**config.mk**
```make
export PLATFORM = asap7
export DESIGN_NAME = qam_carrier_loop
export DESIGN_NICKNAME = d
export VERILOG_FILES = /design/src/rtl/qam_carrier_loop.sv
export SDC_FILE = /design/constraint.sdc
export NUM_CORES = 1
export LEC_CHECK = 0
export ABC_AREA = 1
export BUFFER_PORTS_ARGS = -buffer_cell BUFx2_ASAP7_75t_R
export CORE_ASPECT_RATIO = 1.75
export CORE_MARGIN = 1.2
export CORE_UTILIZATION = 35
export CORNER = BC
export CTS_BUF_LIST = BUFx2_ASAP7_75t_R BUFx4_ASAP7_75t_R BUFx8_ASAP7_75t_R
export CTS_CLUSTER_DIAMETER = 8
export DETAILED_ROUTE_END_ITERATION = 16
export HOLD_SLACK_MARGIN = 15.0
export PLACE_DENSITY = 0.53
export SLEW_MARGIN = 15
export SYNTH_ARGS = -nofsm -noshare
export SYNTH_HDL_FRONTEND = slang
export SYNTH_SLANG_ARGS = --single-unit
```
**constraint.sdc**
```tcl
# times in ps, capacitances in fF
create_clock -name clk_i -period 820 [get_ports clk_i]
set_input_delay 41 -clock clk_i [delete_from_list [all_inputs] [get_ports clk_i]]
set_output_delay 41 -clock clk_i [all_outputs]
set_load 1 [all_outputs]
```
**src/rtl/qam_carrier_loop.sv**
```systemverilog
// Decision-directed carrier recovery for 16QAM/QPSK: slicer, DD phase detector,
// gear-shifted PI loop filter driving the NCO frequency word, and a window-based lock FSM.
module qam_carrier_loop #(
  parameter int          DW         = 16,
  parameter int          FW         = 34,
  parameter int          KP_ACQ     = 8,
  parameter int          KI_ACQ     = 14,
  parameter int          KP_TRK     = 12,
  parameter int          KI_TRK     = 20,
  parameter int          WIN_LOG    = 6,
  parameter logic [63:0] LOCK_THR   = 64'd1073741824,
  parameter int          LOCK_CNT   = 4,
  parameter int          UNLOCK_CNT = 2
) (
  input  logic                 clk_i,
  input  logic                 rst_i,
  input  logic                 bitsync_i,
  input  logic signed [DW-1:0] yi_i,
  input  logic signed [DW-1:0] yq_i,
  input  logic                 mode_i,
  input  logic                 hold_i,
  output logic signed [FW-1:0] df_o,
  output logic                 df_valid_o,
  output logic signed [2*DW:0] pd_o,
  output logic [1:0]           state_o,
  output logic                 lock_o
);
  localparam int PW = 2*DW + 1;
  localparam int MW = PW + WIN_LOG;
  localparam int SW = ((PW > FW) ? PW : FW) + 2;
  localparam logic [DW-1:0] A1 = {3'b001, {(DW-3){1'b0}}};
  localparam logic [DW-1:0] A2 = {3'b010, {(DW-3){1'b0}}};
  localparam logic [DW-1:0] A3 = {3'b011, {(DW-3){1'b0}}};
  localparam logic signed [SW-1:0] MAXV = {{(SW-FW+1){1'b0}}, {(FW-1){1'b1}}};
  localparam logic signed [SW-1:0] MINV = {{(SW-FW+1){1'b1}}, {(FW-1){1'b0}}};
  localparam logic [7:0] LOCK_N   = 8'(LOCK_CNT);
  localparam logic [7:0] UNLOCK_N = 8'(UNLOCK_CNT);

  typedef enum logic [1:0] {ACQ = 2'd0, TRACK = 2'd1, LOCKED = 2'd2} state_e;

  function automatic logic [DW-1:0] slice(input logic [DW-1:0] y, input logic qam16);
    logic [DW:0]   mag_y;
    logic [DW-1:0] mag;
    mag_y = y[DW-1] ? (~{1'b1, y} + {{DW{1'b0}}, 1'b1}) : {1'b0, y};
    if (!qam16)                  mag = A2;
    else if (mag_y < {1'b0, A2}) mag = A1;
    else                         mag = A3;
    slice = y[DW-1] ? (~mag + {{(DW-1){1'b0}}, 1'b1}) : mag;
  endfunction

  function automatic logic [FW-1:0] sat(input logic signed [SW-1:0] x);
    if (x > MAXV)      sat = MAXV[FW-1:0];
    else if (x < MINV) sat = MINV[FW-1:0];
    else               sat = x[FW-1:0];
  endfunction

  logic signed [DW-1:0] yi_q, yq_q, di_q, dq_q;
  logic                 v1_q, h1_q, v2_q, h2_q, df_valid_q, lock_q;
  logic signed [PW-1:0] pd_q;
  logic signed [FW-1:0] integ_q, df_q;
  logic [MW-1:0]        m_q;
  logic [WIN_LOG-1:0]   wcnt_q;
  logic [7:0]           gcnt_q, bcnt_q;
  state_e               state_q;

  logic signed [PW-1:0] yi_x_s, yq_x_s, di_x_s, dq_x_s, pd_s;
  logic signed [SW-1:0] pd_x_s, p_sh_s, i_sh_s, isum_s, dsum_s;
  logic signed [FW-1:0] integ_d, df_d;
  logic [PW-1:0]        apd_s;
  logic [MW-1:0]        msum_s;
  logic                 trk_s, upd_s, win_end_s, good_s;

  assign yi_x_s = {{(PW-DW){yi_q[DW-1]}}, yi_q};
  assign yq_x_s = {{(PW-DW){yq_q[DW-1]}}, yq_q};
  assign di_x_s = {{(PW-DW){di_q[DW-1]}}, di_q};
  assign dq_x_s = {{(PW-DW){dq_q[DW-1]}}, dq_q};
  assign pd_s   = yq_x_s * di_x_s - yi_x_s * dq_x_s;

  // Gains follow the state current when the symbol reaches the filter stage
  assign trk_s   = (state_q != ACQ);
  assign pd_x_s  = {{(SW-PW){pd_q[PW-1]}}, pd_q};
  assign p_sh_s  = trk_s ? (pd_x_s >>> KP_TRK) : (pd_x_s >>> KP_ACQ);
  assign i_sh_s  = trk_s ? (pd_x_s >>> KI_TRK) : (pd_x_s >>> KI_ACQ);
  assign isum_s  = {{(SW-FW){integ_q[FW-1]}}, integ_q} + i_sh_s;
  assign integ_d = sat(isum_s);
  assign dsum_s  = p_sh_s + {{(SW-FW){integ_d[FW-1]}}, integ_d};
  assign df_d    = sat(dsum_s);

  assign apd_s     = pd_q[PW-1] ? (~pd_q + {{(PW-1){1'b0}}, 1'b1}) : pd_q;
  assign msum_s    = m_q + {{(MW-PW){1'b0}}, apd_s};
  assign good_s    = ({{(64-MW){1'b0}}, msum_s} < LOCK_THR);
  assign upd_s     = v2_q & ~h2_q;
  assign win_end_s = upd_s & (&wcnt_q);

  // Three-stage symbol pipeline: slice, phase detect, loop filter and metric
  always_ff @(posedge clk_i or posedge rst_i) begin
    if (rst_i) begin
      v1_q <= 1'b0; h1_q <= 1'b0; v2_q <= 1'b0; h2_q <= 1'b0;
      yi_q <= {DW{1'b0}}; yq_q <= {DW{1'b0}}; di_q <= {DW{1'b0}}; dq_q <= {DW{1'b0}};
      pd_q <= {PW{1'b0}}; integ_q <= {FW{1'b0}}; df_q <= {FW{1'b0}};
      df_valid_q <= 1'b0; m_q <= {MW{1'b0}}; wcnt_q <= {WIN_LOG{1'b0}};
    end else begin
      v1_q <= bitsync_i;
      if (bitsync_i) begin
        yi_q <= yi_i;
        yq_q <= yq_i;
        di_q <= slice(yi_i, mode_i);
        dq_q <= slice(yq_i, mode_i);
        h1_q <= hold_i;
      end
      v2_q <= v1_q;
      h2_q <= h1_q;
      if (v1_q) pd_q <= pd_s;
      df_valid_q <= upd_s;
      if (upd_s) begin
        integ_q <= integ_d;
        df_q    <= df_d;
        wcnt_q  <= wcnt_q + {{(WIN_LOG-1){1'b0}}, 1'b1};
        m_q     <= win_end_s ? {MW{1'b0}} : msum_s;
      end
    end
  end

  // Lock FSM, stepped once per completed window
  always_ff @(posedge clk_i or posedge rst_i) begin
    if (rst_i) begin
      state_q <= ACQ; gcnt_q <= 8'd0; bcnt_q <= 8'd0; lock_q <= 1'b0;
    end else if (win_end_s) begin
      case (state_q)
        ACQ: begin
          gcnt_q <= 8'd0;
          bcnt_q <= 8'd0;
          if (good_s) state_q <= TRACK;
          else        state_q <= ACQ;
        end
        TRACK: begin
          if (!good_s) begin
            state_q <= ACQ;
            gcnt_q  <= 8'd0;
          end else if (gcnt_q == LOCK_N - 8'd1) begin
            state_q <= LOCKED;
            lock_q  <= 1'b1;
            gcnt_q  <= 8'd0;
            bcnt_q  <= 8'd0;
          end else begin
            gcnt_q <= gcnt_q + 8'd1;
          end
        end
        LOCKED: begin
          if (good_s) begin
            bcnt_q <= 8'd0;
          end else if (bcnt_q == UNLOCK_N - 8'd1) begin
            state_q <= ACQ;
            lock_q  <= 1'b0;
            bcnt_q  <= 8'd0;
          end else begin
            bcnt_q <= bcnt_q + 8'd1;
          end
        end
        default: begin
          state_q <= ACQ; lock_q <= 1'b0; gcnt_q <= 8'd0; bcnt_q <= 8'd0;
        end
      endcase
    end else begin
      state_q <= state_q;
    end
  end

  assign df_o       = df_q;
  assign df_valid_o = df_valid_q;
  assign pd_o       = pd_q;
  assign state_o    = state_q;
  assign lock_o     = lock_q;
endmodule
```
**asap7_excerpts/config.mk**
```make
# Some lines of asap7/config.mk
# The design's config.mk overrides what is set with ?=.
export DONT_USE_CELLS          = *x1p*_ASAP7* *xp*_ASAP7*
export DONT_USE_CELLS          += SDF* ICG*
export PLACE_DENSITY ?= 0.60
export MIN_ROUTING_LAYER       ?= M2
export MIN_CLK_ROUTING_LAYER   ?= M4
export MAX_ROUTING_LAYER       ?= M7
```
**asap7_excerpts/tech.lef**
```lef
# Some lines of asap7/lef/asap7_tech_1x_201209.lef
LAYER M2
  TYPE ROUTING ;
  DIRECTION HORIZONTAL ;
  WIDTH 0.018 ;
  PITCH 0.045 0.036 ;
END M2
LAYER M3
  TYPE ROUTING ;
  DIRECTION VERTICAL ;
  PITCH 0.036 ;
  WIDTH 0.018 ;
END M3
LAYER M4
  TYPE ROUTING ;
  DIRECTION HORIZONTAL ;
  PITCH 0.048 ;
  WIDTH 0.024 ;
END M4
LAYER M5
  TYPE ROUTING ;
  DIRECTION VERTICAL ;
  PITCH 0.048 ;
  WIDTH 0.024 ;
END M5
LAYER M6
  TYPE ROUTING ;
  DIRECTION HORIZONTAL ;
  PITCH 0.064 ;
  WIDTH 0.032 ;
END M6
LAYER M7
  TYPE ROUTING ;
  DIRECTION VERTICAL ;
  PITCH 0.064 ;
  WIDTH 0.032 ;
  TYPE ROUTING ;
  DIRECTION VERTICAL ;
END M7
# Some lines of asap7/lef/asap7sc7p5t_28_R_1x_220121a.lef
SITE asap7sc7p5t
  CLASS CORE ;
  SIZE 0.054 BY 0.270 ;
END asap7sc7p5t
```
**asap7_excerpts/setRC.tcl**
```tcl
# Some lines of asap7/setRC.tcl
# kohm/um and fF/um, for estimates until the routed wires are extracted.
set_layer_rc -layer M2 -resistance 4.62311E-02 -capacitance 1.84542E-01
set_layer_rc -layer M3 -resistance 3.63251E-02 -capacitance 1.53955E-01
set_layer_rc -layer M4 -resistance 2.03083E-02 -capacitance 1.89434E-01
set_layer_rc -layer M5 -resistance 1.93005E-02 -capacitance 1.71593E-01
set_layer_rc -layer M6 -resistance 1.18619E-02 -capacitance 1.76146E-01
set_layer_rc -layer M7 -resistance 1.25311E-02 -capacitance 1.47030E-01
set_wire_rc -signal -resistance 3.23151E-02 -capacitance 1.73323E-01
set_wire_rc -clock -resistance 5.13971E-02 -capacitance 1.44549E-01
```
**asap7_excerpts/cells.lib**
```liberty
/* An excerpt, not the whole library; the values are those that the flow read. It holds, for a
   selection of cell families, the type with the most total area after synthesis (run 1). Some cells
   of the worst setup path after synthesis (run 1) are included. Delay tables are given for some
   arcs of that path, cut to the rows and columns near its slews and loads. All files have the units
   and conditions of the first. Other cells, attributes and tables are omitted. */
/* asap7/lib/NLDM/asap7sc7p5t_INVBUF_RVT_FF_nldm_220122.lib.gz */
library (asap7sc7p5t_INVBUF_RVT_FF_nldm_211120) {
  delay_model : table_lookup;
  capacitive_load_unit (1,ff);
  leakage_power_unit : "1pW";
  time_unit : "1ps";
  voltage_unit : "1V";
  nom_temperature : 0;
  nom_voltage : 0.77;
  operating_conditions (PVT_0P77V_0C) {
    process : 1;
    temperature : 0;
    voltage : 0.77;
  }
  lu_table_template (delay_template_7x7_x1) {
    variable_1 : input_net_transition;
    variable_2 : total_output_net_capacitance;
  }
  cell (BUFx2_ASAP7_75t_R) {
    area : 0.0729;
    pin (Y) {
      direction : output;
      function : "A";
      timing () {
        related_pin : "A";
        timing_sense : positive_unate;
        timing_type : combinational;
        cell_fall (delay_template_7x7_x1) {
          index_1 ("10, 20, 40");
          index_2 ("2.88, 5.76, 11.52");
          values ( \
            "17.2451, 21.0313, 27.9712", \
            "20.3794, 24.1683, 31.066", \
            "25.2633, 29.1814, 36.1697" \
          );
        }
      }
    }
    pin (A) {
      direction : input;
      capacitance : 0.577042;
      rise_capacitance : 0.577042;
      fall_capacitance : 0.576706;
    }
  }
  cell (INVx1_ASAP7_75t_R) {
    area : 0.04374;
    pin (Y) {
      direction : output;
      function : "!A";
      timing () {
        related_pin : "A";
        timing_sense : negative_unate;
        timing_type : combinational;
        cell_fall (delay_template_7x7_x1) {
          index_1 ("20, 40, 80");
          index_2 ("0.72, 1.44");
          values ( \
            "7.4414, 10.1602", \
            "9.35102, 13.0167", \
            "11.6061, 16.525" \
          );
        }
      }
    }
    pin (A) {
      direction : input;
      capacitance : 0.683716;
      rise_capacitance : 0.683678;
      fall_capacitance : 0.683716;
    }
  }
}
/* asap7/lib/NLDM/asap7sc7p5t_OA_RVT_FF_nldm_211120.lib.gz */
library (asap7sc7p5t_OA_RVT_FF_nldm_211120) {
  lu_table_template (delay_template_7x7_x1) {
    variable_1 : input_net_transition;
    variable_2 : total_output_net_capacitance;
  }
  cell (OAI21x1_ASAP7_75t_R) {
    area : 0.11664;
    pin (Y) {
      direction : output;
      function : "(!A1 * !A2) + (!B)";
      timing () {
        related_pin : "A2";
        timing_sense : negative_unate;
        timing_type : combinational;
        cell_fall (delay_template_7x7_x1) {
          index_1 ("40, 80");
          index_2 ("0.72, 1.44");
          values ( \
            "10.1684, 12.3779", \
            "12.2802, 15.118" \
          );
        }
      }
    }
    pin (A1) {
      direction : input;
      capacitance : 1.23921;
      rise_capacitance : 1.23921;
      fall_capacitance : 1.22492;
    }
    pin (A2) {
      direction : input;
      capacitance : 1.07892;
      rise_capacitance : 1.07761;
      fall_capacitance : 1.07892;
    }
    pin (B) {
      direction : input;
      capacitance : 1.37889;
      rise_capacitance : 1.37827;
      fall_capacitance : 1.37889;
    }
  }
}
/* asap7/lib/NLDM/asap7sc7p5t_SIMPLE_RVT_FF_nldm_211120.lib.gz */
library (asap7sc7p5t_SIMPLE_RVT_FF_nldm_250407) {
  lu_table_template (delay_template_7x7) {
    variable_1 : input_net_transition;
    variable_2 : total_output_net_capacitance;
  }
  cell (NAND2x2_ASAP7_75t_R) {
    area : 0.1458;
    pin (Y) {
      direction : output;
      function : "(!A) + (!B)";
      timing () {
        related_pin : "A";
        timing_sense : negative_unate;
        timing_type : combinational;
        cell_rise (delay_template_7x7) {
          index_1 ("20, 40");
          index_2 ("1.44, 2.88, 5.76");
          values ( \
            "12.2252, 14.6549, 18.7669", \
            "16.3774, 19.5022, 24.8643" \
          );
        }
      }
    }
    pin (A) {
      direction : input;
      capacitance : 2.09909;
      rise_capacitance : 2.09909;
      fall_capacitance : 2.03619;
    }
    pin (B) {
      direction : input;
      capacitance : 2.22176;
      rise_capacitance : 2.21795;
      fall_capacitance : 2.22176;
    }
  }
  cell (NOR2x1_ASAP7_75t_R) {
    area : 0.08748;
    cell_leakage_power : 45.8729;
    leakage_power () {
      value : 45.8729;
    }
    pin (Y) {
      direction : output;
      function : "(!A * !B)";
    }
    pin (A) {
      direction : input;
      capacitance : 1.08944;
      rise_capacitance : 1.05275;
      fall_capacitance : 1.08944;
    }
    pin (B) {
      direction : input;
      capacitance : 1.10419;
      rise_capacitance : 1.10419;
      fall_capacitance : 1.10223;
    }
  }
  cell (XOR2x2_ASAP7_75t_R) {
    area : 0.16038;
    cell_leakage_power : 157.72;
    leakage_power () {
      value : 157.72;
    }
    pin (Y) {
      direction : output;
      function : "(A * !B) + (!A * B)";
    }
    pin (A) {
      direction : input;
      capacitance : 0.995826;
      rise_capacitance : 0.918719;
      fall_capacitance : 0.995826;
    }
    pin (B) {
      direction : input;
      capacitance : 1.08174;
      rise_capacitance : 1.08174;
      fall_capacitance : 1.0752;
    }
  }
}
/* asap7/lib/NLDM/asap7sc7p5t_SEQ_RVT_FF_nldm_220123.lib */
library (asap7sc7p5t_SEQ_RVT_FF_nldm_220123) {
  lu_table_template (delay_template_7x7) {
    variable_1 : input_net_transition;
    variable_2 : total_output_net_capacitance;
  }
  cell (DFFASRHQNx1_ASAP7_75t_R) {
    area : 0.37908;
    leakage_power () {
      value : 190.671;
    }
    pin (QN) {
      direction : output;
      function : "IQN";
      timing () {
        related_pin : "CLK";
        timing_sense : non_unate;
        timing_type : rising_edge;
        cell_fall (delay_template_7x7) {
          index_1 ("5, 10");
          index_2 ("0.72, 1.44");
          values ( \
            "36.5224, 40.4407", \
            "38.0546, 41.9779" \
          );
        }
      }
    }
    pin (CLK) {
      direction : input;
      capacitance : 0.503152;
      rise_capacitance : 0.503152;
      fall_capacitance : 0.502958;
    }
    pin (D) {
      direction : input;
      capacitance : 0.623429;
      rise_capacitance : 0.623429;
      fall_capacitance : 0.620511;
    }
    pin (RESETN) {
      direction : input;
      capacitance : 0.802909;
      rise_capacitance : 0.802909;
      fall_capacitance : 0.800303;
    }
    pin (SETN) {
      direction : input;
      capacitance : 1.16446;
      rise_capacitance : 1.16211;
      fall_capacitance : 1.16446;
    }
    ff (IQN,IQNN) {
      clear : "!SETN";
      clocked_on : "CLK";
      next_state : "!D";
      preset : "!RESETN";
    }
  }
}
```
# The excerpt's cells in the synthesized netlist (run 1)
[synth_cells_by_type]
columns = ["cell", "count", "total_area_um2"]
rows = [
  ["DFFASRHQNx1", 178, 67.476],
  ["NOR2x1", 349, 30.531],
  ["XOR2x2", 184, 29.510],
  ["INVx1", 384, 16.796],
  ["OAI21x1", 140, 16.330],
  ["BUFx2", 82, 5.978],
  ["NAND2x2", 35, 5.103],
  ["types not in the excerpt (40)", 1185, 133.320],
  ["total", 2537, 305.043],
]

# Slew, load and delay along the worst setup path after synthesis (run 1)
# OpenSTA, ideal clock, no wires.
[synth_launch]
kind = "register to register"
launch_clk_at_ps = 0.0
[synth_path_arcs]
columns = ["cell", "arc", "edges", "in_slew_ps", "fanout", "load_fF", "cell_delay_ps", "t_out_ps"]
rows = [
  ["DFFASRHQNx1", "CLK -> QN", "rise -> fall", 0.0, 1, 0.58, 34.2, 34.2],
  ["BUFx2", "A -> Y", "fall -> fall", 13.4, 5, 4.50, 20.5, 54.7],
  ["BUFx2", "A -> Y", "fall -> fall", 14.4, 10, 10.25, 27.8, 82.5],
  ["BUFx2", "A -> Y", "fall -> fall", 28.1, 10, 10.32, 31.7, 114.2],
  ["BUFx2", "A -> Y", "fall -> fall", 28.6, 10, 10.90, 32.5, 146.7],
  ["BUFx2", "A -> Y", "fall -> fall", 30.0, 10, 8.95, 30.5, 177.2],
  ["BUFx2", "A -> Y", "fall -> fall", 25.4, 10, 9.83, 30.4, 207.6],
  ["BUFx2", "A -> Y", "fall -> fall", 27.3, 10, 8.57, 29.4, 237.0],
  ["AO22x1", "A2 -> Y", "fall -> fall", 24.4, 2, 2.90, 28.2, 265.2],
  ["FAx1", "B -> CON", "fall -> rise", 18.6, 2, 2.06, 26.0, 291.2],
  ["INVx1", "A -> Y", "rise -> fall", 39.8, 1, 1.05, 11.0, 302.2],
  ["NAND2x1", "A -> Y", "fall -> rise", 13.7, 2, 1.75, 13.5, 315.7],
  ["[13 not listed]", "n/a", "n/a", "n/a", "n/a", "n/a", "n/a", "n/a"],
  ["OAI21x1", "A2 -> Y", "fall -> rise", 11.4, 1, 1.24, 10.5, 526.6],
  ["OAI21x1", "A1 -> Y", "rise -> fall", 14.5, 3, 3.05, 12.3, 538.9],
  ["NAND2x1", "A -> Y", "fall -> rise", 18.9, 1, 1.09, 13.2, 552.1],
  ["AOI21x1", "A2 -> Y", "rise -> fall", 14.4, 2, 2.50, 11.5, 563.6],
  ["NAND3x1", "A -> Y", "fall -> rise", 17.8, 2, 2.00, 14.9, 578.4],
  ["XOR2x2", "A -> Y", "rise -> rise", 23.3, 3, 2.65, 30.4, 608.8],
  ["NOR2x1", "B -> Y", "rise -> fall", 12.8, 2, 3.32, 14.5, 623.3],
  ["NAND2x2", "A -> Y", "fall -> rise", 21.2, 4, 5.46, 18.7, 642.0],
  ["NOR2x2", "B -> Y", "rise -> fall", 23.7, 7, 7.68, 19.0, 661.0],
  ["OAI21x1", "A2 -> Y", "fall -> rise", 25.4, 9, 9.70, 35.4, 696.4],
  ["OAI21x1", "A2 -> Y", "rise -> fall", 61.9, 1, 1.05, 12.5, 708.9],
  ["NAND2x1", "A -> Y", "fall -> rise", 16.7, 1, 0.62, 11.0, 719.9],
]
[synth_capture]
t_arrival_ps = 719.9
required_ps = 804.9
path_slack_ps = 85.0

==> results, run 1 <==
- The worst path in the final design needs a cycle of between 700 and 800 ps, including I/O delays and setup.
- The flow ran to the end, and the final reports show no timing, DRC or antenna violations.
- At the end of the flow the core is filled with cells to 0.386.
- Counting flops and latches in the post-synthesis netlist gives 178.
- DFFASRHQNx1_ASAP7_75t_R takes more of the synthesized area than any other cell.
- Measured along the x axis, the die boundary spans roughly 25 um.
- The TritonCTS clock tree is built.
- Wire segments on M3 add up to approximately 4500 um in the final route.
- Of the available clock period, the critical path in the final layout requires 0.965.
- Detailed routing placed a total of about 300 um of wire on M4.
- The quantity of I/O buffers inserted on ports is 94.
- The core box area is about 870 um2.
- The die area is 0.00102 mm2.
- The first-pass GRT wire length is between 10000 and 15000 um.
- The number of top-level pins is 108.
- The endpoint class of the critical path is a flip-flop.
- The detail route stage leaves a number of antenna-violating nets equal to 0.
- The initial utilization of the core area, before any placement, comes to 0.353.
- The number of rows created at floorplan is 144.
- The remaining max-slew budget at the tightest pin is 0.298.
- The most used flip-flop cell after synthesis is DFFASRHQNx1_ASAP7_75t_R.
- The later pin in the worst-skew pair is clocked with a latency of 57 ps.
- The mapped netlist covers 305 um2.
- For this run, the number of standard cells in the final layout without fillers is approximately 3200.
- The slowest cell on the critical path is FAx1_ASAP7_75t_R.
- The arrival time reported for the critical path endpoint is between 800 and 900 ps.
- After routing, the total negative slack on setup checks comes to 0 ps.
- The async set-or-reset flop fraction in the synthesized netlist is 1.00.
- Setup repair after global routing left no endpoint under its margin.
- The first routing iteration left between 300 and 400 violations.
- In this run, CTS created clock tree buffers numbering 17.
- For this run, design rule violations remaining after detail routing come to 0.
- The number of antenna diodes in the final layout is 0.
- The largest stage delay on the critical path is 64 ps.
- The y dimension of the die is 41.5 um.
- Clock-pin slew was measured on the worst setup and hold paths at 15 ps.
- The fraction of post-synthesis cell area in the top cell type by area is 0.221.
- The global placer's final weighted congestion is 0.590.
- The cell repeated most along the worst path is AOI21x1_ASAP7_75t_R.
- For this block, wires on M2 add up to 2140 um.
- The synthesized netlist cell count is 2537.
- The worst path meets setup with 28.6 ps of slack.
- The number of nets in the finished design is about 3000.
- The most common cell in the synthesized netlist is INVx1_ASAP7_75t_R.
- The number of global-route vias before repair was 20417.
- The H-tree generated during clock tree synthesis spans 4 levels.
- The worst setup path is of the reg2reg kind.
- After global routing the overflow that remains totals 0.
- The transition time of the tightest slew-check pin is 225 ps.
- The HPWL after detailed placement is around 6200 um.
- For this run, the detailed router's first-pass iteration total came to 4.
- STA classifies the critical path startpoint as a flip-flop.
- The maximum net fanout on the critical path is 33.
- The worst clock skew is 6.47 ps.
- The highest layer touched by signal routing is M7.
- In this run the worst hold path is classified as in2reg.
- The final number of hold-violating endpoints came to 0.
- The final number of max-transition violations is 0.
- The detailed router placed 20945 vias in this run.
- The total wire length after detailed routing is between 7000 and 8000 um.
- The mean routed wirelength per cell is 2.31 um.
- By area the synthesized netlist is led by DFFASRHQNx1_ASAP7_75t_R (22%), NOR2x1_ASAP7_75t_R (10%), XOR2x2_ASAP7_75t_R (9.7%).
- For the worst setup path, the data required time is 862 ps.
- The share of the Yosys chip area taken by registers is 0.221.
- In this run, distinct cell masters in the synthesized netlist total 47.
- The synthesis warning total is 1.
- Entering global routing, the biggest net connects 86 pins.
- The pre-CTS setup slack is 34.0 ps.
- For this run, the top clock speed supported by timing is ~1300 MHz.
- The clock root buffer is BUFx8_ASAP7_75t_R.
- The CTS sink count is 178.
- The layout overhead on the synthesized area is 9.57%.
- Ranked by instance count, the synthesized netlist is headed by INVx1_ASAP7_75t_R (384), NOR2x1_ASAP7_75t_R (349), NAND2x1_ASAP7_75t_R (241).
- Setup violations remaining at the end of the flow were counted as 0.
- Including well taps, the total number of placed cells is 3042.
- The clock passes through at most 2 buffers.
- The detailed-route vias per instance is 6.62.
- The overall fraction of global-route tracks in use is 0.0880.
- Max-cap violations in this run came to 0.
- The fraction of final layout cells with drive strength greater than 1 is 0.276.
- In this run the mean area of a mapped cell was 0.120 um2.
[what timing repair did]
item | CTS | global route
endpoints found under the hold margin | 74 | 0
endpoints found under the setup margin | 0 | 15
hold buffers | 86 | 0
setup buffers | 0 | 2
resized for setup | 0 | 2
[per-stage QoR]
| step | area, um2 | hold WS [ps] |
|---|---|---|
| final | 334 | 22.4 |
| after floorplan | 313 | 31.0 |
| after CTS | 334 | 15.2 |
| after global routing | 334 | 16.7 |
| after detailed placement | 323 | 37.8 |
| after global placement | 323 | 38.3 |
[logic make-up (layout without fill, tap and decap cells)]
kind of cell               after synthesis  in the layout  share of synthesized area
and+or+nand+nor                        927            927                      0.292
AOI/OAI and AO/OA                      612            612                      0.222
buffers and inverters                  495            643                     0.0860
xor gates and xnor gates               241            241                      0.127
DFF                                    178            178                      0.221
adders and majority gates               82             82                     0.0518
other                                    2            191                   0.000287
[cell type report]
type	instances	area, um2
fill	4398	531
multi-input combinational	1862	211
sequential	178	67.5
inverter	394	17.4
timing repair buffer	218	16.9
tap	288	8.40
tie	191	8.35
clock buffer	19	3.32
clock inverter	12	0.991
[final timing paths]
kind,startpoint,slack (ps),to,cells past startpoint
max in group asynchronous,rst_i,654,yq_q[1]$_DFFE_PP0P_,6
max reg2reg,state_o[1]$_DFFE_PP0P_,29,df_o[9]$_DFFE_PP0P_,28
max,state_o[1]$_DFFE_PP0P_,29,df_o[9]$_DFFE_PP0P_,28
min reg2reg,h1_q$_DFFE_PP0P_,37,h2_q$_DFF_PP0_,1
min in group asynchronous,rst_i,27,gcnt_q[5]$_DFFE_PP0P_,4
min,yq_i[8],22,yq_q[8]$_DFFE_PP0P_,4
[routing by layer]
metal / global-route usage / up-vias
M1: - / 8316
M2: 0.145 / 11906
M3: 0.226 / 591
M4: 0.0159 / 124
M5: 0.0289 / 4
M6: 0 / 4
M7: 0.00308 / -
[critical path: cells and delay by family (launching register included)]
kind	cells	cell delay [ps]
fa+ha+maj	2	102
flops	1	60
compound gates	12	231
buf+inv	4	117
simple gates	8	168
xor+xnor	2	66
[registers in the layout, indices dropped and copies added, names as in the netlist, 6 cells and up]
| name | count |
|---|---|
| pd_o | 19 |
| yq_q | 16 |
| bcnt_q | 8 |
| yi_q | 15 |
| wcnt_q | 6 |
| gcnt_q | 8 |
| m_q | 26 |
| integ_q | 34 |
| df_o | 34 |
[cell usage in the layout (no fill, tap or decap), types with 59 or more instances in the layout]
cell type / instances
OAI21x1_ASAP7_75t_R: 140
BUFx2_ASAP7_75t_R: 180
AND2x2_ASAP7_75t_R: 142
AO21x1_ASAP7_75t_R: 157
NAND2x1_ASAP7_75t_R: 241
TIEHIx1_ASAP7_75t_R: 178
DFFASRHQNx1_ASAP7_75t_R: 178
INVx1_ASAP7_75t_R: 382
OA21x2_ASAP7_75t_R: 59
AOI21x1_ASAP7_75t_R: 188
FAx1_ASAP7_75t_R: 69
XOR2x2_ASAP7_75t_R: 184
NOR2x1_ASAP7_75t_R: 348
Power of run 1 is left out: the tool's default activity adds up to more than one toggle a clock period on the data nets, which glitch-free logic cannot reach.
==> run 2: changes to the inputs <==
--- a/config.mk
+++ b/config.mk
@@ -11,11 +11,11 @@
 export CORE_MARGIN = 1.2
 export CORE_UTILIZATION = 35
 export CORNER = BC
-export CTS_BUF_LIST = BUFx2_ASAP7_75t_R BUFx4_ASAP7_75t_R BUFx8_ASAP7_75t_R
+export CTS_BUF_LIST = BUFx16f_ASAP7_75t_R
 export CTS_CLUSTER_DIAMETER = 8
 export DETAILED_ROUTE_END_ITERATION = 16
 export HOLD_SLACK_MARGIN = 15.0
-export PLACE_DENSITY = 0.53
+export PLACE_DENSITY = 0.51
 export SLEW_MARGIN = 15
 export SYNTH_ARGS = -nofsm -noshare
 export SYNTH_HDL_FRONTEND = slang
==> constraint.sdc (replaced) <==
# times in ps, capacitances in fF
create_clock -name clk_i -period 820 [get_ports clk_i]
set_input_delay 123 -clock clk_i [delete_from_list [all_inputs] [get_ports clk_i]]
set_output_delay 123 -clock clk_i [all_outputs]
set_load 1 [all_outputs]
==> run 2 against run 1 <==
Compared with the run above: sequential share of layout area up 0.25 points; worst hold slack better by 14 ps; register-to-register slack improved by 6 ps; core utilization is 0.48 points lower; via count shrank 2.3%; critical path type unchanged; largest cell class unchanged.
==> results, run 2 (synthesis results as in run 1) <==
- The run finished with clean final reports.
- The worst clock skew is 10.6 ps (+4.13 ps).
- The quantity of I/O buffers inserted on ports is 94 (unchanged).
- The register-to-register path setup slack is 35 ps (+6 ps).
- The start of the worst register-to-register path is state_o[1]$_DFFE_PP0P_.
- The total wire length after detailed routing was 7230 um (-0.89%).
- The first-pass GRT wire length is 11100 um (-1.1%).
- The HPWL reported at the end of detailed placement is 6250 um (+1.0%).
- The largest net degree at the start of global routing is 63 (-27%).
- The maximum net fanout on the critical path is 33 (unchanged).
- The number of rows created at floorplan is 144 (unchanged).
- The transition time of the tightest slew-check pin is 246 ps (+21.2 ps).
- The pre-CTS setup slack was 35.7 ps (+1.69 ps).
- The worst path setup slack after routing is 35.0 ps (+6.46 ps).
- The final number of hold-violating endpoints came to 0 (unchanged).
- The max-capacitance violation count was 0 (unchanged).
- The final number of max-transition violations is 0 (unchanged).
- The post-route antenna net violation count is 0 (unchanged).
- The class of the worst hold path is reg2reg.
- The number of inserted diodes is 0 (unchanged).
- The core box area came to 865 um2 (unchanged).
- The worst min-delay path endpoint is h2_q$_DFF_PP0_.
- STA classifies the critical path startpoint as a flip-flop.
- The final clock period utilization by the worst path is 0.957 (-0.00788).
- The data required time at the worst endpoint is 858 ps (-4 ps).
- The most common cell after layout, fill and taps aside is INVx1_ASAP7_75t_R.
- The number of global-route vias before repair is 20350 (-0.33%).
- STA classifies the critical path endpoint as a flip-flop.
- The cell repeated most along the worst path is AOI21x1_ASAP7_75t_R.
- The arrival time reported for the critical path endpoint came to 823 ps (-10 ps).
- The clock insertion delay at the later pin of the skew report came to 57 ps (about the same).
- The largest stage delay on the critical path is 65 ps (about the same).
- The number of DRC violations after detailed-routing iteration 0 is 340 (-8.8%).
- The horizontal die dimension is 24.7 um (unchanged).
- The total congestion overflow after global routing is 0 (unchanged).
- The library cells used most frequently in the layout, excluding fill and tap cells, are INVx1_ASAP7_75t_R (382), NOR2x1_ASAP7_75t_R (348), NAND2x1_ASAP7_75t_R (241).
- The highest achievable clock rate was 1270 MHz (+0.82%).
- The number of gates resized after cts was 0 (unchanged).
- The mean routed wirelength per cell came to 2.35 um (+1.8%).
- By startpoint and endpoint, the worst setup path is classified as reg2reg.
- The worst min-delay path startpoint is h1_q$_DFFE_PP0P_.
- The number of buffers inserted for hold repair after clock tree synthesis was 0 (-100%).
- The reg-to-reg endpoint is df_o[8]$_DFFE_PP0P_.
- The slowest cell on the critical path is FAx1_ASAP7_75t_R.
- The clock period minus final worst setup slack is 785 ps (-6.46 ps).
- The remaining max-slew budget at the tightest pin is 0.232 (-0.0663).
- The TritonCTS clock tree is built.
- The total setup violations reported at the end of the flow was 0 (unchanged).
- The detailed-route vias per instance is 6.64 (+0.31%).
- The y dimension of the die is 41.5 um (unchanged).
- The final sum of negative setup slack is 0 ps (unchanged).
- The path depth of the worst reg2reg path is 28 (unchanged).
- The clock-pin transition on the worst setup and hold timing paths is 11 ps (-5 ps).
- The buffer depth of the longest clock path is 2 (unchanged).
- The number of iterations in the first detailed-routing pass came to 4 (unchanged).
- The layout filler cell count is 4454 (+1.3%).
- The die area came to 0.00102 mm2 (unchanged).
- The depth of the worst hold-timing path is 1 (-3).
- The clock root buffer is BUFx16f_ASAP7_75t_R.
- The level count of the clock H-tree is 4 (unchanged).
- The CTS sink count was 178 (unchanged).
- The total via count after detailed routing is 20458 (-2.3%).
- The overall fraction of global-route tracks in use is 0.0872 (-0.000803).
- The CTS buffer count is 17 (unchanged).
- The number of top-level pins is 108 (unchanged).
- The fraction of final layout cells with drive strength greater than 1 came to 0.254 (-0.0215).
- The initial standard-cell utilization of the core came to 0.353 (unchanged).
- The post-route DRC violation count is 0 (unchanged).
- The number of nets in the finished design is 2884 (-2.8%).
- Compared with the post-synthesis result, the final layout area differs by 8.21%.
- Setup repair after global routing left no endpoint under its margin.
- The global placer's final weighted congestion was 0.597 (+1.1%).
## run 2: how the worst max path moves through the flow
| stage | start | cells past startpoint | slack, ps | to |
|---|---|---|---|---|
| after floorplan | pd_o[31]$_DFFE_PP0P_ | 36 | 85 | bcnt_q[4]$_DFFE_PP0P_ |
| after global placement | state_o[0]$_DFFE_PP0P_ | 28 | 46 | df_o[4]$_DFFE_PP0P_ |
| after detailed placement | state_o[0]$_DFFE_PP0P_ | 28 | 36 | df_o[6]$_DFFE_PP0P_ |
| after CTS | state_o[0]$_DFFE_PP0P_ | 28 | 26 | df_o[28]$_DFFE_PP0P_ |
| after global routing | state_o[1]$_DFFE_PP0P_ | 28 | 3 | df_o[6]$_DFFE_PP0P_ |
| final | state_o[1]$_DFFE_PP0P_ | 28 | 35 | df_o[8]$_DFFE_PP0P_ |
## run 2: cell type report
type / instances / area [um2] / area share
clock buffer: 17 / 5.45 / 0.0165
multi-input combinational: 1862 / 211 / 0.640
timing repair buffer: 134 / 10.5 / 0.0319
inverter: 394 / 17.4 / 0.0528
sequential: 178 / 67.5 / 0.204
clock inverter: 15 / 1.14 / 0.00345
tie: 191 / 8.35 / 0.0253
tap: 288 / 8.40 / 0.0254
## run 2: worst max-delay path, delay by kind of cell, from the launching register on
family	cells	cell delay, ps
XOR/XNOR	2	62
flip-flops	1	62
buffers and inverters	3	79
adder cells (fa/ha/maj)	2	103
AO/OA/AOI/OAI	12	229
AND/OR/NAND/NOR	9	199
## run 2: timing repair
action | in CTS | in global routing
endpoints found under the setup margin | 0 | 28
endpoints found under the hold margin | 0 | 0
setup buffers | 0 | 3
## run 2: per-layer routing
layer | wire length, um | global-route usage | up-vias | part of all wire
M1 | - | - | 8145 | -
M2 | 2080 | 0.138 | 11618 | 0.29
M3 | 4430 | 0.223 | 555 | 0.61
M4 | 285 | 0.0181 | 136 | 0.039
M5 | 429 | 0.0367 | 2 | 0.059
M6 | 0 | 0 | 2 | 0
M7 | 0 | 0 | - | 0
## run 2: metrics by stage
| step | hold WS, ps | utilization | instance area, um2 | cells |
|---|---|---|---|---|
| floorplan | 34.4 | - | 313 | 2726 |
| global placement | 39.1 | 0.374 | 323 | 3044 |
| detailed placement | 38.1 | 0.374 | 323 | 3044 |
| CTS | 36.2 | 0.381 | 330 | 3076 |
| global route | 35.9 | 0.382 | 330 | 3079 |
| finish | 36.7 | 0.382 | 330 | 3079 |
Power of run 2 is left out for the same reason.
==> run 3: changes to the inputs <==
--- a/config.mk
+++ b/config.mk
@@ -6,7 +6,7 @@
 export NUM_CORES = 1
 export LEC_CHECK = 0
 export ABC_AREA = 1
-export BUFFER_PORTS_ARGS = -buffer_cell BUFx2_ASAP7_75t_R
+export BUFFER_PORTS_ARGS = -buffer_cell BUFx4_ASAP7_75t_R
 export CORE_ASPECT_RATIO = 1.75
 export CORE_MARGIN = 1.2
 export CORE_UTILIZATION = 35
==> run 3 against run 2 <==
Compared with the run above: final cell count is essentially flat; fmax shrank 0.31%; critical path depth is the same; sequential cell count is the same.
==> results, run 3 (synthesis results as in run 1) <==
- The run finished with clean final reports.
- The endpoint class of the critical path is a flip-flop.
- The die area is 0.00102 mm2 (unchanged).
- Setup repair after global routing left no endpoint under its margin.
- The worst clock skew came to 10.1 ps (-0.514 ps).
- The largest net degree at the start of global routing was 70 (+11%).
- The post-route antenna net violation count is 0 (unchanged).
- The clock root buffer is BUFx16f_ASAP7_75t_R.
- The total via count after detailed routing is 20531 (+0.36%).
- The total setup violations reported at the end of the flow is 0 (unchanged).
- The core box area is 865 um2 (unchanged).
- The number of inserted diodes is 0 (unchanged).
- The wire length on M2 is 2070 um (-0.38%).
- The total wire length after detailed routing was 7290 um (+0.84%).
- The data required time at the worst endpoint is 858 ps (about the same).
- The first-pass GRT wire length is 11100 um (+0.35%).
- The CTS buffer count came to 17 (unchanged).
- The CTS sink count is 178 (unchanged).
- The worst setup path is of the reg2reg kind.
- The smallest hold slack came to 36.7 ps (+0.000400 ps).
- The level count of the clock H-tree came to 4 (unchanged).
- The number of rows created at floorplan is 144 (unchanged).
- Relative to the synthesized area, the layout overhead comes to 9.14%.
- The clock period minus final worst setup slack was 787 ps (+2.42 ps).
- The transition time of the tightest slew-check pin came to 239 ps (-6.91 ps).
- The number of setup buffers added after CTS is 0 (unchanged).
- The final sum of negative setup slack came to 0 ps (unchanged).
- The maximum net fanout on the critical path is 33 (unchanged).
- The initial standard-cell utilization of the core is 0.353 (unchanged).
- The final clock period utilization by the worst path was 0.960 (+0.00295).
- The arrival time reported for the critical path endpoint is 825 ps (+2 ps).
- The mean routed wirelength per cell was 2.37 um (+0.88%).
- The largest stage delay on the critical path was 67 ps (+2 ps).
- The horizontal die dimension came to 24.7 um (unchanged).
- The library cell used most frequently in the layout, excluding fill and tap cells, is INVx1_ASAP7_75t_R.
- The path depth of the worst reg2reg path is 28 (unchanged).
- The quantity of I/O buffers inserted on ports is 94 (unchanged).
- The TritonCTS clock tree is built.
- The number of buffers inserted for hold repair after clock tree synthesis is 0 (unchanged).
- The overall fraction of global-route tracks in use came to 0.0880 (+0.000769).
- The total length of routed M4 wires was 272 um (-4.6%).
- The number of global-route vias before repair is 20048 (-1.5%).
- The post-route DRC violation count came to 0 (unchanged).
- The worst hold path belongs to the class reg2reg.
- The number of iterations in the first detailed-routing pass is 4 (unchanged).
- The sum of M3 wire segment lengths after detailed routing was 4620 um (+4.4%).
- The detailed-route vias per instance is 6.67 (+0.39%).
- On the critical path, the stage with the largest delay is an instance of DFFASRHQNx1_ASAP7_75t_R.
- The final number of max-transition violations is 0 (unchanged).
- The number of nets in the finished design is 2883 (-0.035%).
- STA classifies the critical path startpoint as a flip-flop.
- The number of top-level pins is 108 (unchanged).
- The number of gates resized after cts is 0 (unchanged).
- The remaining max-slew budget at the tightest pin is 0.253 (+0.0216).
- The highest achievable clock rate is 1270 MHz (-0.31%).
- The global placer's final weighted congestion was 0.599 (+0.39%).
- The final number of hold-violating endpoints came to 0 (unchanged).
- The total congestion overflow after global routing is 0 (unchanged).
- The y dimension of the die came to 41.5 um (unchanged).
- The depth of the worst hold-timing path was 1 (unchanged).
- The buffer depth of the longest clock path is 2 (unchanged).
- The fraction of final layout cells with drive strength greater than 1 was 0.253 (-0.00134).
- The HPWL reported at the end of detailed placement came to 6320 um (+1.1%).
- The number of DRC violations after detailed-routing iteration 0 is 251 (-26%).
- The clock insertion delay at the later pin of the skew report is 56 ps (about the same).
- In this design, the critical path's most frequently occurring cell is AOI21x1_ASAP7_75t_R.
- The max-capacitance violation count was 0 (unchanged).
- In the layout the commonest cells are INVx1_ASAP7_75t_R (385), NOR2x1_ASAP7_75t_R (348), NAND2x1_ASAP7_75t_R (241).
- The clock-pin transition on the worst setup and hold timing paths was 10 ps (about the same).
-- run 3: changes by cell type in the layout (fill, tap and decap cells not counted) --
| cell | delta |
|---|---|
| BUFx4_ASAP7_75t_R | +94 |
| INVx1_ASAP7_75t_R | +3 |
| CKINVDCx5p33_ASAP7_75t_R | +1 |
| INVx4_ASAP7_75t_R | +1 |
| INVx3_ASAP7_75t_R | -1 |
| INVx5_ASAP7_75t_R | -1 |
| BUFx3_ASAP7_75t_R | -1 |
| INVx2_ASAP7_75t_R | -3 |
| BUFx2_ASAP7_75t_R | -94 |
-- run 3: worst max-delay path: cells and delay by family, from the launching register on --
family	cells	cell delay (ps)
buffers and inverters	3	78
adder cells (fa/ha/maj)	2	103
AO/OA/AOI/OAI	12	226
XOR/XNOR	2	66
flip-flops	1	67
AND/OR/NAND/NOR	9	202
-- run 3: layer usage --
layer  GRT usage  share of wire
M2         0.137           0.28
M4        0.0176          0.037
M6             0              0
M5        0.0294          0.044
M3         0.233           0.63
M7             0              0
-- run 3: final cells by class --
class | count | area (um2)
multi-input combinational | 1862 | 211
clock buffer | 17 | 5.45
inverter | 394 | 17.4
tie | 191 | 8.35
clock inverter | 15 | 1.33
timing repair buffer | 133 | 13.2
tap | 288 | 8.40
sequential | 178 | 67.5
fill | 4502 | 532
-- run 3: stage by stage --
stage | setup slack, ps | area (um2) | instances | utilization
after global routing | 4.27 | 333 | 3078 | 0.385
after global placement | 47.5 | 326 | 3043 | 0.377
after floorplan | 85.0 | 313 | 2726 | -
final | 32.6 | 333 | 3078 | 0.385
after CTS | 27.4 | 333 | 3075 | 0.385
after detailed placement | 36.7 | 326 | 3043 | 0.377
-- run 3: final timing paths --
check / from / endpoint / slack [ps]
max in group asynchronous: rst_i / integ_q[26]$_DFFE_PP0P_ / 625
hold / removal: h1_q$_DFFE_PP0P_ / h2_q$_DFF_PP0_ / 37
setup / recovery: state_o[1]$_DFFE_PP0P_ / df_o[5]$_DFFE_PP0P_ / 33
hold reg to reg: h1_q$_DFFE_PP0P_ / h2_q$_DFF_PP0_ / 37
setup reg to reg: state_o[1]$_DFFE_PP0P_ / df_o[5]$_DFFE_PP0P_ / 33
min in group asynchronous: rst_i / bcnt_q[6]$_DFFE_PP0P_ / 77
Power of run 3 is left out for the same reason.
